--- config.mk ---
export PLATFORM = ihp-sg13g2
export DESIGN_NAME = instr_loader_flat
export DESIGN_NICKNAME = d
export VERILOG_FILES = /design/src/rtl/instr_loader_pkg.sv /design/src/rtl/instr_loader_if.sv /design/src/rtl/instr_loader_byte_packer.sv /design/src/rtl/instr_loader.sv /design/src/flat_wrapper.sv
export SDC_FILE = /design/constraint.sdc
export NUM_CORES = 1
export LEC_CHECK = 0
export ABC_AREA = 1
export BUFFER_PORTS_ARGS = -buffer_cell sg13g2_buf_1
export CORE_MARGIN = 20
export CORE_UTILIZATION = 57
export DETAILED_ROUTE_END_ITERATION = 7
export GPL_TIMING_DRIVEN = 0
export PLACE_DENSITY = 0.91
export SYNTH_ARGS = -nofsm -noshare
export SYNTH_HDL_FRONTEND = slang
export SYNTH_SLANG_ARGS = --single-unit
--- constraint.sdc ---
create_clock -name clock -period 2.5 [get_ports clock]
set_clock_uncertainty 0.1 [all_clocks]
set_input_delay 0.625 -clock clock [delete_from_list [all_inputs] [get_ports clock]]
set_output_delay 0.625 -clock clock [all_outputs]
set_load 0.02 [all_outputs]
--- src/rtl/instr_loader_pkg.sv ---
// Shared loader definitions: FSM state encoding and stream framing constants.
package instr_loader_pkg;

    typedef enum logic [2:0] {
        ST_HEADER  = 3'd0,
        ST_PAYLOAD = 3'd1,
        ST_WRITE   = 3'd2,
        ST_DONE    = 3'd3,
        ST_ERROR   = 3'd4
    } loader_state_e;

    localparam int unsigned HEADER_BYTES = 4;
    localparam int unsigned WORD_BYTES   = 4;

endpackage

--- src/rtl/instr_loader_if.sv ---
// Byte stream input and instruction-memory write port of the loader.
// Handshake: a byte moves on a rising clock edge where byte_valid && byte_ready;
// the source holds byte_data steady while byte_valid is high and not yet accepted.
interface instr_loader_if;
    logic        byte_valid;
    logic [7:0]  byte_data;
    logic        byte_ready;
    logic        mem_write_enable;
    logic [31:0] mem_addr;
    logic [31:0] mem_write_data;

    modport slave (
        input  byte_valid, byte_data,
        output byte_ready, mem_write_enable, mem_addr, mem_write_data
    );

    modport master (
        output byte_valid, byte_data,
        input  byte_ready, mem_write_enable, mem_addr, mem_write_data
    );
endinterface

--- src/rtl/instr_loader_byte_packer.sv ---
// Gathers four stream bytes little-endian into a 32-bit word; shared by the
// length header and the payload words.
module instr_loader_byte_packer
    import instr_loader_pkg::*;
(
    input  logic        clk_i,
    input  logic        rst_ni,
    input  logic        clear_i,
    input  logic        shift_i,
    input  logic [7:0]  byte_i,
    output logic [31:0] word_o,
    output logic        word_complete_o
);

    logic [1:0]  lane_q;
    logic [31:0] word_q;
    logic [31:0] word_d;

    // New bytes enter at the top, so the first byte ends up in bits [7:0].
    assign word_d          = {byte_i, word_q[31:8]};
    assign word_o          = word_d;
    assign word_complete_o = shift_i && (lane_q == 2'(WORD_BYTES - 1));

    always_ff @(posedge clk_i or negedge rst_ni) begin
        if (!rst_ni) begin
            lane_q <= 2'd0;
            word_q <= 32'd0;
        end else if (clear_i) begin
            lane_q <= 2'd0;
            word_q <= 32'd0;
        end else if (shift_i) begin
            lane_q <= lane_q + 2'd1;
            word_q <= word_d;
        end
    end

endmodule

--- src/rtl/instr_loader.sv ---
// Boot loader: length-prefixed byte stream -> 32-bit instruction memory writes,
// holding the CPU in reset until the whole image has been written.
module instr_loader
    import instr_loader_pkg::*;
#(
    parameter int unsigned MEM_BYTES = 1024
) (
    input  logic          clock,
    input  logic          reset,
    instr_loader_if.slave bus,
    input  logic          reload,
    output logic          cpu_reset,
    output logic          done,
    output logic          error,
    output loader_state_e state_o
);

    localparam logic [31:0] MEM_LIMIT = 32'(MEM_BYTES);

    loader_state_e state_q, state_d;
    logic [31:0]   addr_q, addr_d;
    logic [31:0]   remaining_q, remaining_d;
    logic [31:0]   wdata_q, wdata_d;

    logic        accepting;
    logic        xfer;
    logic        restart;
    logic [31:0] packed_word;
    logic        word_complete;

    assign accepting = (state_q == ST_HEADER) || (state_q == ST_PAYLOAD);
    assign xfer      = bus.byte_valid && accepting;
    assign restart   = (state_q == ST_DONE) && reload;

    instr_loader_byte_packer u_packer (
        .clk_i           (clock),
        .rst_ni          (reset),
        .clear_i         (restart),
        .shift_i         (xfer),
        .byte_i          (bus.byte_data),
        .word_o          (packed_word),
        .word_complete_o (word_complete)
    );

    always_ff @(posedge clock or negedge reset) begin
        if (!reset) begin
            state_q     <= ST_HEADER;
            addr_q      <= 32'd0;
            remaining_q <= 32'd0;
            wdata_q     <= 32'd0;
        end else begin
            state_q     <= state_d;
            addr_q      <= addr_d;
            remaining_q <= remaining_d;
            wdata_q     <= wdata_d;
        end
    end

    always_comb begin
        state_d     = state_q;
        addr_d      = addr_q;
        remaining_d = remaining_q;
        wdata_d     = wdata_q;
        case (state_q)
            ST_HEADER: begin
                if (word_complete) begin
                    // Only whole words that fit in memory are loadable.
                    if ((packed_word == 32'd0) || (packed_word[1:0] != 2'd0) ||
                        (packed_word > MEM_LIMIT)) begin
                        state_d = ST_ERROR;
                    end else begin
                        state_d     = ST_PAYLOAD;
                        addr_d      = 32'd0;
                        remaining_d = packed_word;
                    end
                end
            end
            ST_PAYLOAD: begin
                if (word_complete) begin
                    wdata_d = packed_word;
                    state_d = ST_WRITE;
                end
            end
            ST_WRITE: begin
                addr_d      = addr_q + 32'd4;
                remaining_d = remaining_q - 32'd4;
                state_d     = (remaining_q == 32'd4) ? ST_DONE : ST_PAYLOAD;
            end
            ST_DONE: begin
                if (reload) begin
                    state_d     = ST_HEADER;
                    addr_d      = 32'd0;
                    remaining_d = 32'd0;
                end
            end
            ST_ERROR: state_d = ST_ERROR;
            default:  state_d = ST_HEADER;
        endcase
    end

    assign bus.byte_ready       = accepting;
    assign bus.mem_write_enable = (state_q == ST_WRITE);
    assign bus.mem_addr         = addr_q;
    assign bus.mem_write_data   = wdata_q;
    assign cpu_reset            = (state_q != ST_DONE);
    assign done                 = (state_q == ST_DONE);
    assign error                = (state_q == ST_ERROR);
    assign state_o              = state_q;

endmodule
--- src/flat_wrapper.sv ---
// flat-port wrapper written by rule: the top's interface ports become plain ports
module instr_loader_flat import instr_loader_pkg::*;
#(
    parameter int unsigned MEM_BYTES = 1024
)
  (clock, reset, reload, cpu_reset, done, error, state_o, bus_byte_valid, bus_byte_data, bus_byte_ready, bus_mem_write_enable, bus_mem_addr, bus_mem_write_data);
  instr_loader_if bus_i ();
  input  logic clock;
  input  logic reset;
  input  logic reload;
  output logic cpu_reset;
  output logic done;
  output logic error;
  output loader_state_e state_o;
  input wire logic [$bits(bus_i.byte_valid)-1:0] bus_byte_valid;
  input wire logic [$bits(bus_i.byte_data)-1:0] bus_byte_data;
  output wire logic [$bits(bus_i.byte_ready)-1:0] bus_byte_ready;
  output wire logic [$bits(bus_i.mem_write_enable)-1:0] bus_mem_write_enable;
  output wire logic [$bits(bus_i.mem_addr)-1:0] bus_mem_addr;
  output wire logic [$bits(bus_i.mem_write_data)-1:0] bus_mem_write_data;
  assign bus_i.byte_valid = bus_byte_valid;
  assign bus_i.byte_data = bus_byte_data;
  assign bus_byte_ready = bus_i.byte_ready;
  assign bus_mem_write_enable = bus_i.mem_write_enable;
  assign bus_mem_addr = bus_i.mem_addr;
  assign bus_mem_write_data = bus_i.mem_write_data;
  instr_loader #(.MEM_BYTES(MEM_BYTES)) u_core (.clock(clock), .reset(reset), .bus(bus_i), .reload(reload), .cpu_reset(cpu_reset), .done(done), .error(error), .state_o(state_o));
endmodule
==> impl_metrics.toml, run 1 <==
[status]
run_status = "finished with violations"
failed_checks = "max-fanout violations"

[setup_path]
cp_num_buf_inv = 7
cpMostUsedCell = "nor2_2"
worstReg2RegStart = "u_core.remaining_q[4]$_DFFE_PN0P_"
worstReg2RegEnd = "u_core.remaining_q[31]$_DFFE_PN0P_"
rrSetupSlack_ns = 0.06
endpoint_kind = "register"
cpMaxStageDelayCell = "dfrbpq_1"
start_kind = "register"
slowest_delay_ns = 0.21
path_delay_family = "simple AND/OR/NAND/NOR gates"
worstPathMaxFanout = 4
rr_worst_depth = 25
cp.arrival_ns = 2.64
path_class = "reg -> reg"
worst_ep_required_time_ns = 2.70

[power]
power_density_nw_per_um2 = 592.5
ir_drop_v = 0.007039
swShare = 0.2930
p_leak_nw = 423.2
p_switching_mw = 2.166
clkPwrFrac = 0.208
pwr-share-seq = 0.533
combPwrFrac = 0.259
p_int_mw = 5.227

[hold_path]
worstHoldStart = "u_core.bus.mem_write_data[9]$_DFFE_PN0P_"
holdPathStages = 2
min_to = "u_core.bus.mem_write_data[9]$_DFFE_PN0P_"
holdCritPathClass = "reg -> reg"

[detailed_routing]
wl_metal4_um = 1446
vias_per_cell = 6.405
drc = 0
ant_nets = 0
drtIter0Drc = 400
wl_per_cell_um = 27.22
num_vias = 5502
drt-metal2-wl_um = 12400
dr.pass1.iters = 5
metal3_length_um = 9517
totalWireLength_um = 23380

[synth]
synth_cells = 654
yosysWarnings = 1
synth_area_um2 = 10460
avgSynthCellArea_um2 = 15.99
synth_seq_cells = 123
synth_common_cells = "dfrbpq_1, nand2_1, o21ai_1"
synthXorXnorAreaFrac = 0.01249
ys_seq_area_frac = 0.5763
synth.top_cell.area_share = 0.5763
yosys.area.top_type = "dfrbpq_1"
yosysMostFrequentCell = "dfrbpq_1"
synth_comb_area_leader = "simple AND/OR/NAND/NOR gates"
synth_area_leaders = "dfrbpq_1, nand2_1, o21ai_1, nor2_1, inv_1"
yosysUniqueCellTypes = 30
synth_ff_type = "dfrbpq_1"
synth_compound_area_frac = 0.1051
synthMuxAreaShare = 0.01388
synth_simple_gate_area_share = 0.2275

[timing]
timing.final.ws_setup_ns = 0.05784
rsz0062_at_grt = "yes"
drv_slew = 0
slew_headroom = 0.8887
max_freq_mhz = 409.5
finalCritPeriodShare = 0.9769
min_period_ns = 2.442
hold_violations = 0
finalSetupViolations = 0
drv_fanout = 1
worst_pin_slew_ns = 0.2790

[clock_tree]
htree_levels = 5
clk_latency_ns = 0.43
clk_pin_slew_ns = 0.04
cts_buffers = 49
cts_buffer_depth = 3
hold_buffers = 0
cts_tree = "built"
cts.sinks = 123
cts-root-buf = "buf_4"

[floorplan]
num_tap_cells = 0
dieWidth_um = 175.4
core_area_um2 = 17840
dieArea_um2 = 30780
ios = 84
rows = 35
die_y_um = 175.4
initial_core_util = 0.5860

[layout]
finalNetCount = 868
diodes = 0
utilization = 0.6992
syn_to_final_growth_pct = 19.33
fillers = 763
drive_above_1_share = 0.1094

[global_route]
gr-usage-all-layers = 0.1004
grt_pass1_wl_um = 35830
antenna_found_initial = 0
grt_pass1_vias = 5371
grt_overflow_total = 0
grt_max_degree = 17

[run]
drv_cap = 0

[placement]
dpl.hpwl_um = 16680
gp_congestion = 0.5289
place_ws_ns = -0.3219
portBuffers = 81
power groups by stage:
stage / Sequential, mW / Combinational [mW] / Clock, mW
finish: 3.94 / 1.92 / 1.53
global route: 3.98 / 2.10 / 1.62
CTS: 3.93 / 1.83 / 1.52
detailed placement: 3.95 / 1.79 / 0
global placement: 3.93 / 1.62 / 0
floorplan: 4.02 / 1.03 / 0
flip-flops by register name, summed over array words and instances, names as in the netlist:
signal / count
u_core.bus.mem_write_data: 32
u_core.remaining_q: 32
u_core.bus.mem_addr: 30
u_core.u_packer.word_q: 24
u_core.state_o: 3
u_core.u_packer.lane_q: 2
stage by stage:
step           std cells  instance area [um^2]  total power, mW  hold slack (ns)  setup TNS [ns]
4_1_cts              836                 12280            7.282           0.1903               0
3_3_place_gp         736                 11050            5.555           0.1670         -149.23
6_report             859                 12480            7.393           0.1881               0
2_1_floorplan        655                 10460            5.045           0.1546               0
3_5_place_dp         780                 11370            5.733           0.1737          -3.694
5_1_grt              859                 12480            7.712           0.2035         -0.4043
worst max path at each step:
stage	from	end	slack, ns	depth (start not counted)
global placement	reset	u_core.bus.mem_write_data[29]$_DFFE_PN0P_	-1.24	1
global route	u_core.remaining_q[4]$_DFFE_PN0P_	u_core.remaining_q[31]$_DFFE_PN0P_	-0.09	25
detailed placement	bus_byte_data[5]	u_core.bus.mem_addr[31]$_DFFE_PN0P_	-0.32	17
floorplan	bus_byte_data[5]	u_core.bus.mem_addr[31]$_DFFE_PN0P_	0.16	16
CTS	u_core.state_o[1]$_DFFE_PN0P_	u_core.remaining_q[6]$_DFFE_PN0P_	0.008	17
finish	u_core.remaining_q[4]$_DFFE_PN0P_	u_core.remaining_q[31]$_DFFE_PN0P_	0.06	25
cell families (layout without fill, tap and decap cells):
kind of cell / count (synthesis) / in the layout
DFF: 123 / 123
other: 1 / 2
xor gates and xnor gates: 9 / 9
buffers and inverters: 108 / 312
muxes: 8 / 8
AOI/OAI and AO/OA: 118 / 118
and+or+nand+nor: 287 / 287
placed cells by master (no fill, tap or decap), drive strengths merged, types with 4 or more instances in the layout:
cell and instances:
a21o 4, buf 225, mux2 8, o21ai 86, nor3 37, dfrbpq 123
and2 6, nand2b 7, nand4 10, a21oi 20, xnor2 8, inv 87
nand3 15, nand2 114, nor2b 10, nor2 79, a22oi 8, nor4 8
area by class of cell:
type,count,area [um^2],area share
flip-flops and latches,123,6033,0.4835
multi-input cells,422,3776,0.3026
repair buffers,150,1100,0.08812
clock buffers,49,856.4,0.06863
inverters,82,464.5,0.03723
plain buffers,26,206.8,0.01658
clock inverters,5,27.22,0.002181
tie cells,2,14.52,0.001163
routing by layer:
layer   part of all wire  vias up  global-route usage
Metal3              0.41      252              0.1481
Metal2              0.53     2619              0.2666
Metal4             0.062        6            0.001178
Metal1                 -     2625                   -
Metal5           0.00081        -                   0
timing repair:
action	4_1_cts	5_1_grt
setup endpoints to repair	18	43
pin swaps	2	8
setup buffers	2	23
gates resized for setup	4	11
worst register-to-register path: cells and delay by family, from the launching register on:
family	cells	stage delay, ns
simple gates	18	1.56
buf+inv	7	0.44
flops	1	0.21
(Power assumes the default switching activity.)
==> inputs of run 2 (changes only) <==
--- a/config.mk
+++ b/config.mk
@@ -11,6 +11,7 @@
 export CORE_UTILIZATION = 57
 export DETAILED_ROUTE_END_ITERATION = 7
 export GPL_TIMING_DRIVEN = 0
+export MAX_ROUTING_LAYER = Metal4
 export PLACE_DENSITY = 0.91
 export SYNTH_ARGS = -nofsm -noshare
 export SYNTH_HDL_FRONTEND = slang
==> run 2 against run 1 <==
- clock power about the same
- maximum frequency down 0.31%
- largest power group unchanged
- the run still ends with max-fanout violations unresolved
- cell count unchanged
- hold slack about the same
- global-route usage up 3.9 points
- core utilization unchanged
- combinational power about the same
- via count unchanged
- clock-buffer cell count unchanged
- power down 0.15%
- die area unchanged
- register-to-register slack about the same
==> impl_metrics.toml, run 2 (synthesized netlist as in run 1, its figures left out) <==
[floorplan]
dieWidth_um = 175.4
initial_core_util = 0.5860
rows = 35
ios = 84
core_area_um2 = 17840
dieArea_um2 = 30780
die_y_um = 175.4
num_tap_cells = 0

[clock_tree]
cts-root-buf = "buf_4"
clk_pin_slew_ns = 0.04
hold_buffers = 0
cts_buffers = 49
cts_tree = "built"
cts_buffer_depth = 3
clk_latency_ns = 0.43
cts.sinks = 123
htree_levels = 5

[placement]
dpl.hpwl_um = 16680
place_ws_ns = -0.3219
portBuffers = 81
gp_congestion = 0.6584
placedCellCount = 780

[global_route]
gr-usage-all-layers = 0.1396
grt_max_degree = 17
grt_pass1_wl_um = 35960
grt_overflow_total = 0
antenna_found_initial = 0
grt_pass1_vias = 5403

[hold_path]
min_to = "u_core.bus.mem_write_data[9]$_DFFE_PN0P_"
holdPathStages = 2
worstHoldStart = "u_core.bus.mem_write_data[9]$_DFFE_PN0P_"
holdCritPathClass = "reg -> reg"

[layout]
layout_common_cells = "buf_1, dfrbpq_1, nand2_1, o21ai_1, inv_1"
layout.cells.non_filler = 859
syn_to_final_growth_pct = 19.33
fillers = 764
diodes = 0
drive_above_1_share = 0.1094
utilization = 0.6992
final_common_cell = "buf_1"
finalNetCount = 868

[setup_path]
rr_worst_depth = 25
path_class = "reg -> reg"
cp.arrival_ns = 2.65
endpoint_kind = "register"
slowest_delay_ns = 0.21
worstReg2RegEnd = "u_core.remaining_q[31]$_DFFE_PN0P_"
worstPathMaxFanout = 4
worstReg2RegStart = "u_core.remaining_q[4]$_DFFE_PN0P_"
start_kind = "register"
rrSetupSlack_ns = 0.05
cpMostUsedCell = "nor2_2"
worst_ep_required_time_ns = 2.70
cpMaxStageDelayCell = "dfrbpq_1"

[detailed_routing]
drtIter0Drc = 354
vias_per_cell = 6.405
drc = 0
dr.pass1.iters = 5
num_vias = 5502
ant_nets = 0
totalWireLength_um = 23410
wl_per_cell_um = 27.25

[timing]
drv_fanout = 1
timing.final.ws_setup_ns = 0.05015
max_freq_mhz = 408.2
min_period_ns = 2.450
hold_violations = 0
slew_headroom = 0.8884
finalSetupTns_ns = 0
finalCritPeriodShare = 0.9799
finalSetupViolations = 0
worst_pin_slew_ns = 0.2798
rsz0062_at_grt = "yes"
drv_slew = 0

[power]
power_density_nw_per_um2 = 591.7
ir_drop_v = 0.007038
p_leak_nw = 423.2

[status]
failed_checks = "max-fanout violations"
run_status = "finished with violations"

[run]
drv_cap = 0
[run 2: where the power goes]
group          total, mW  switching (mW)  internal (mW)
logic               1.91            1.25          0.660
registers           3.94           0.330           3.61
clock network       1.53           0.574          0.955
[run 2: stage by stage]
step	total power, mW	instance area [um^2]	hold WS [ns]
floorplan	5.045	10460	0.1546
global placement	5.555	11050	0.1670
detailed placement	5.733	11370	0.1737
CTS	7.282	12280	0.1903
global route	7.712	12480	0.2035
finish	7.383	12480	0.1880
[run 2: layer usage]
metal / share of wire / up-vias / global-route usage / wire (um)
Metal2: 0.52 / 2599 / 0.2663 / 12170
Metal5: 0 / - / - / 0
Metal1: - / 2627 / - / -
Metal3: 0.41 / 276 / 0.1479 / 9524
Metal4: 0.073 / 0 / 0.002208 / 1714
[run 2: how the worst max path moves through the flow]
stage                                                      endpoint                              start
after CTS                         u_core.remaining_q[6]$_DFFE_PN0P_      u_core.state_o[1]$_DFFE_PN0P_
final                            u_core.remaining_q[31]$_DFFE_PN0P_  u_core.remaining_q[4]$_DFFE_PN0P_
after global placement    u_core.bus.mem_write_data[29]$_DFFE_PN0P_                              reset
after global routing             u_core.remaining_q[31]$_DFFE_PN0P_  u_core.remaining_q[2]$_DFFE_PN0P_
after detailed placement        u_core.bus.mem_addr[31]$_DFFE_PN0P_                   bus_byte_data[5]
after floorplan                 u_core.bus.mem_addr[31]$_DFFE_PN0P_                   bus_byte_data[5]
[run 2: layout make-up]
cell class                 count  area (um^2)  area share
clock inverter                 5        27.22    0.002181
inverter                      82        464.5     0.03723
multi-input combinational    422         3776      0.3026
tie                            2        14.52    0.001163
timing repair buffer         150         1100     0.08812
clock buffer                  49        856.4     0.06863
buffer                        26        206.8     0.01658
sequential                   123         6033      0.4835
[run 2: worst max-delay path, delay by kind of cell (launching register included)]
family / cells / cell delay, ns
buf+inv: 7 / 0.43
flops: 1 / 0.21
simple gates: 18 / 1.58
[run 2: repair_timing]
action | 4_1_cts | 5_1_grt
gates resized for setup | 4 | 11
setup buffers | 2 | 23
setup endpoints to repair | 18 | 43
pin swaps | 2 | 8
==> inputs of run 3 (changes only) <==
--- a/config.mk
+++ b/config.mk
@@ -9,10 +9,11 @@
 export BUFFER_PORTS_ARGS = -buffer_cell sg13g2_buf_1
 export CORE_MARGIN = 20
 export CORE_UTILIZATION = 57
+export CTS_CLUSTER_SIZE = 4
 export DETAILED_ROUTE_END_ITERATION = 7
 export GPL_TIMING_DRIVEN = 0
 export MAX_ROUTING_LAYER = Metal4
-export PLACE_DENSITY = 0.91
+export PLACE_DENSITY = 0.87
 export SYNTH_ARGS = -nofsm -noshare
 export SYNTH_HDL_FRONTEND = slang
 export SYNTH_SLANG_ARGS = --single-unit
==> run 3 against run 2 <==
- the run still ends with max-fanout violations unresolved
- routed wire length fell by 0.53%
- largest cell class unchanged
- clock power about the same
- highest routed layer unchanged
- maximum frequency is 0.97% lower
- register-to-register slack is essentially flat
- critical path depth decreased by 2
- sequential power about the same
- cell count down 0.47%
- critical endpoint is now u_core.bus.mem_addr[22]$_DFFE_PN0P_
- core utilization rose by 0.19 points
- power up 0.57%
- sequential cell count stayed put
==> impl_metrics.toml, run 3 (synthesized netlist as in run 1, its figures left out) <==
[power]
p_leak_nw = 416.4
power.total_mw = 7.425
power_density_nw_per_um2 = 593.4
ir_drop_v = 0.006895

[floorplan]
initial_core_util = 0.5860
core_area_um2 = 17840
dieWidth_um = 175.4
rows = 35
die_y_um = 175.4
num_tap_cells = 0
dieArea_um2 = 30780
ios = 84

[timing]
finalSetupTns_ns = 0
finalSetupViolations = 0
worst_pin_slew_ns = 0.2902
max_freq_mhz = 404.2
slew_headroom = 0.8842
drv_slew = 0
hold_violations = 0
finalCritPeriodShare = 0.9896
drv_fanout = 1
min_period_ns = 2.474

[setup_path]
cp-startpoint = "bus_byte_data[0]"
worstPathMaxFanout = 4
worstReg2RegStart = "u_core.u_packer.word_q[31]$_DFFE_PN0P_"
start_kind = "input port"
worstReg2RegEnd = "u_core.bus.mem_addr[22]$_DFFE_PN0P_"
worst_ep_required_time_ns = 2.69
rr_worst_depth = 22
cp.arrival_ns = 2.67
rrSetupSlack_ns = 0.06
path_class = "in -> reg"
endpoint = "u_core.bus.mem_addr[22]$_DFFE_PN0P_"
endpoint_kind = "register"

[status]
run_status = "finished with violations"
failed_checks = "max-fanout violations"

[global_route]
grt_pass1_vias = 5372
gr-usage-all-layers = 0.1400
grt_overflow_total = 0
grt_pass1_wl_um = 35910
grt_max_degree = 17
antenna_found_initial = 0

[clock_tree]
cts.sinks = 123
hold_buffers = 0
cts-root-buf = "buf_4"
cts_buffer_depth = 3
clk_pin_slew_ns = 0.04
htree_levels = 5
clk_latency_ns = 0.43
cts_tree = "built"
cts_buffers = 49

[layout]
drive_above_1_share = 0.1251
finalNetCount = 864
layout_common_cells = "buf_1, dfrbpq_1, nand2_1, o21ai_1, inv_1"
stdcell_area_um2 = 12510
diodes = 0
layout.cells.non_filler = 855
final_common_cell = "buf_1"
syn_to_final_growth_pct = 19.66
fillers = 794

[detailed_routing]
num_vias = 5444
totalWireLength_um = 23290
dr.pass1.iters = 5
wl_per_cell_um = 27.23
vias_per_cell = 6.367
ant_nets = 0
drtIter0Drc = 377
drc = 0

[placement]
placedCellCount = 781
place_area_um2 = 11380
gp_congestion = 0.6569
portBuffers = 81
dpl.hpwl_um = 16500

[run]
drv_cap = 0

[hold_path]
holdCritPathClass = "reg -> reg"
run 3: cell count changes in the layout (fill, tap and decap cells not counted), moves of 3 or more:
cell     delta
buf_2       -3
nand2_1     -3
nand2_2     +3
nor2_1      -4
nor2_2      +4
run 3: repair_timing:
item,CTS,global route
hold endpoints to repair,0,0
setup buffers,0,20
pin swaps,0,10
resized for setup,4,26
setup endpoints to repair,15,43
run 3: power breakdown:
part,switching (mW),internal [mW],total (mW)
Clock,0.592,0.955,1.55
Combinational,1.26,0.663,1.92
Sequential,0.342,3.61,3.96
Total,2.19,5.23,7.43
run 3: routing by layer:
metal,global-route usage,up-vias,routed length [um]
Metal1,-,2627,-
Metal2,0.2682,2527,12130
Metal3,0.1458,290,9602
Metal4,0.004268,0,1550
Metal5,-,-,0
run 3: stage by stage:
stage	hold slack, ns	utilization	setup WS [ns]
after floorplan	0.1546	-	0.1553
after global placement	0.1667	0.6193	-1.254
after detailed placement	0.1712	0.6376	-0.3333
after CTS	0.1848	0.6876	0.005544
after global routing	0.1934	0.7012	-0.1195
final	0.1826	0.7012	0.02612
run 3: worst min path at each step:
stage,endpoint,startpoint,slack [ns],cells after the start
after floorplan,u_core.remaining_q[0]$_DFFE_PN0P_,u_core.remaining_q[0]$_DFFE_PN0P_,0.15,2
after global placement,u_core.remaining_q[0]$_DFFE_PN0P_,u_core.remaining_q[0]$_DFFE_PN0P_,0.17,2
after detailed placement,u_core.remaining_q[0]$_DFFE_PN0P_,u_core.remaining_q[0]$_DFFE_PN0P_,0.17,2
after CTS,u_core.remaining_q[1]$_DFFE_PN0P_,u_core.remaining_q[1]$_DFFE_PN0P_,0.18,2
after global routing,u_core.remaining_q[1]$_DFFE_PN0P_,u_core.remaining_q[1]$_DFFE_PN0P_,0.19,2
final,u_core.remaining_q[1]$_DFFE_PN0P_,u_core.remaining_q[1]$_DFFE_PN0P_,0.18,2
run 3: layout make-up:
cell class	instances	area (um^2)	share of cell area
clock buffer	49	856.4	0.06845
clock inverter	5	27.22	0.002175
sequential	123	6037	0.4825
multi-input combinational	422	3830	0.3061
buffer	26	206.8	0.01653
tie	2	14.52	0.001160
timing repair buffer	146	1072	0.08570
inverter	82	468.1	0.03741
run 3: critical path, cell delays in order:
cell	delay, ns
buf_1	0.05
inv_1	0.06
nand2_1	0.08
nor3_2	0.11
nand2_1	0.12
a21oi_2	0.09
nand2_1	0.08
nand2_2	0.06
nand4_1	0.17
nor3_2	0.18
nand4_1	0.20
buf_1	0.12
buf_1	0.08
buf_1	0.07
buf_1	0.06
buf_1	0.06
buf_1	0.06
buf_1	0.06
buf_1	0.06
buf_1	0.07
nor2_2	0.06
nor2_1	0.05
nor3_1	0.08
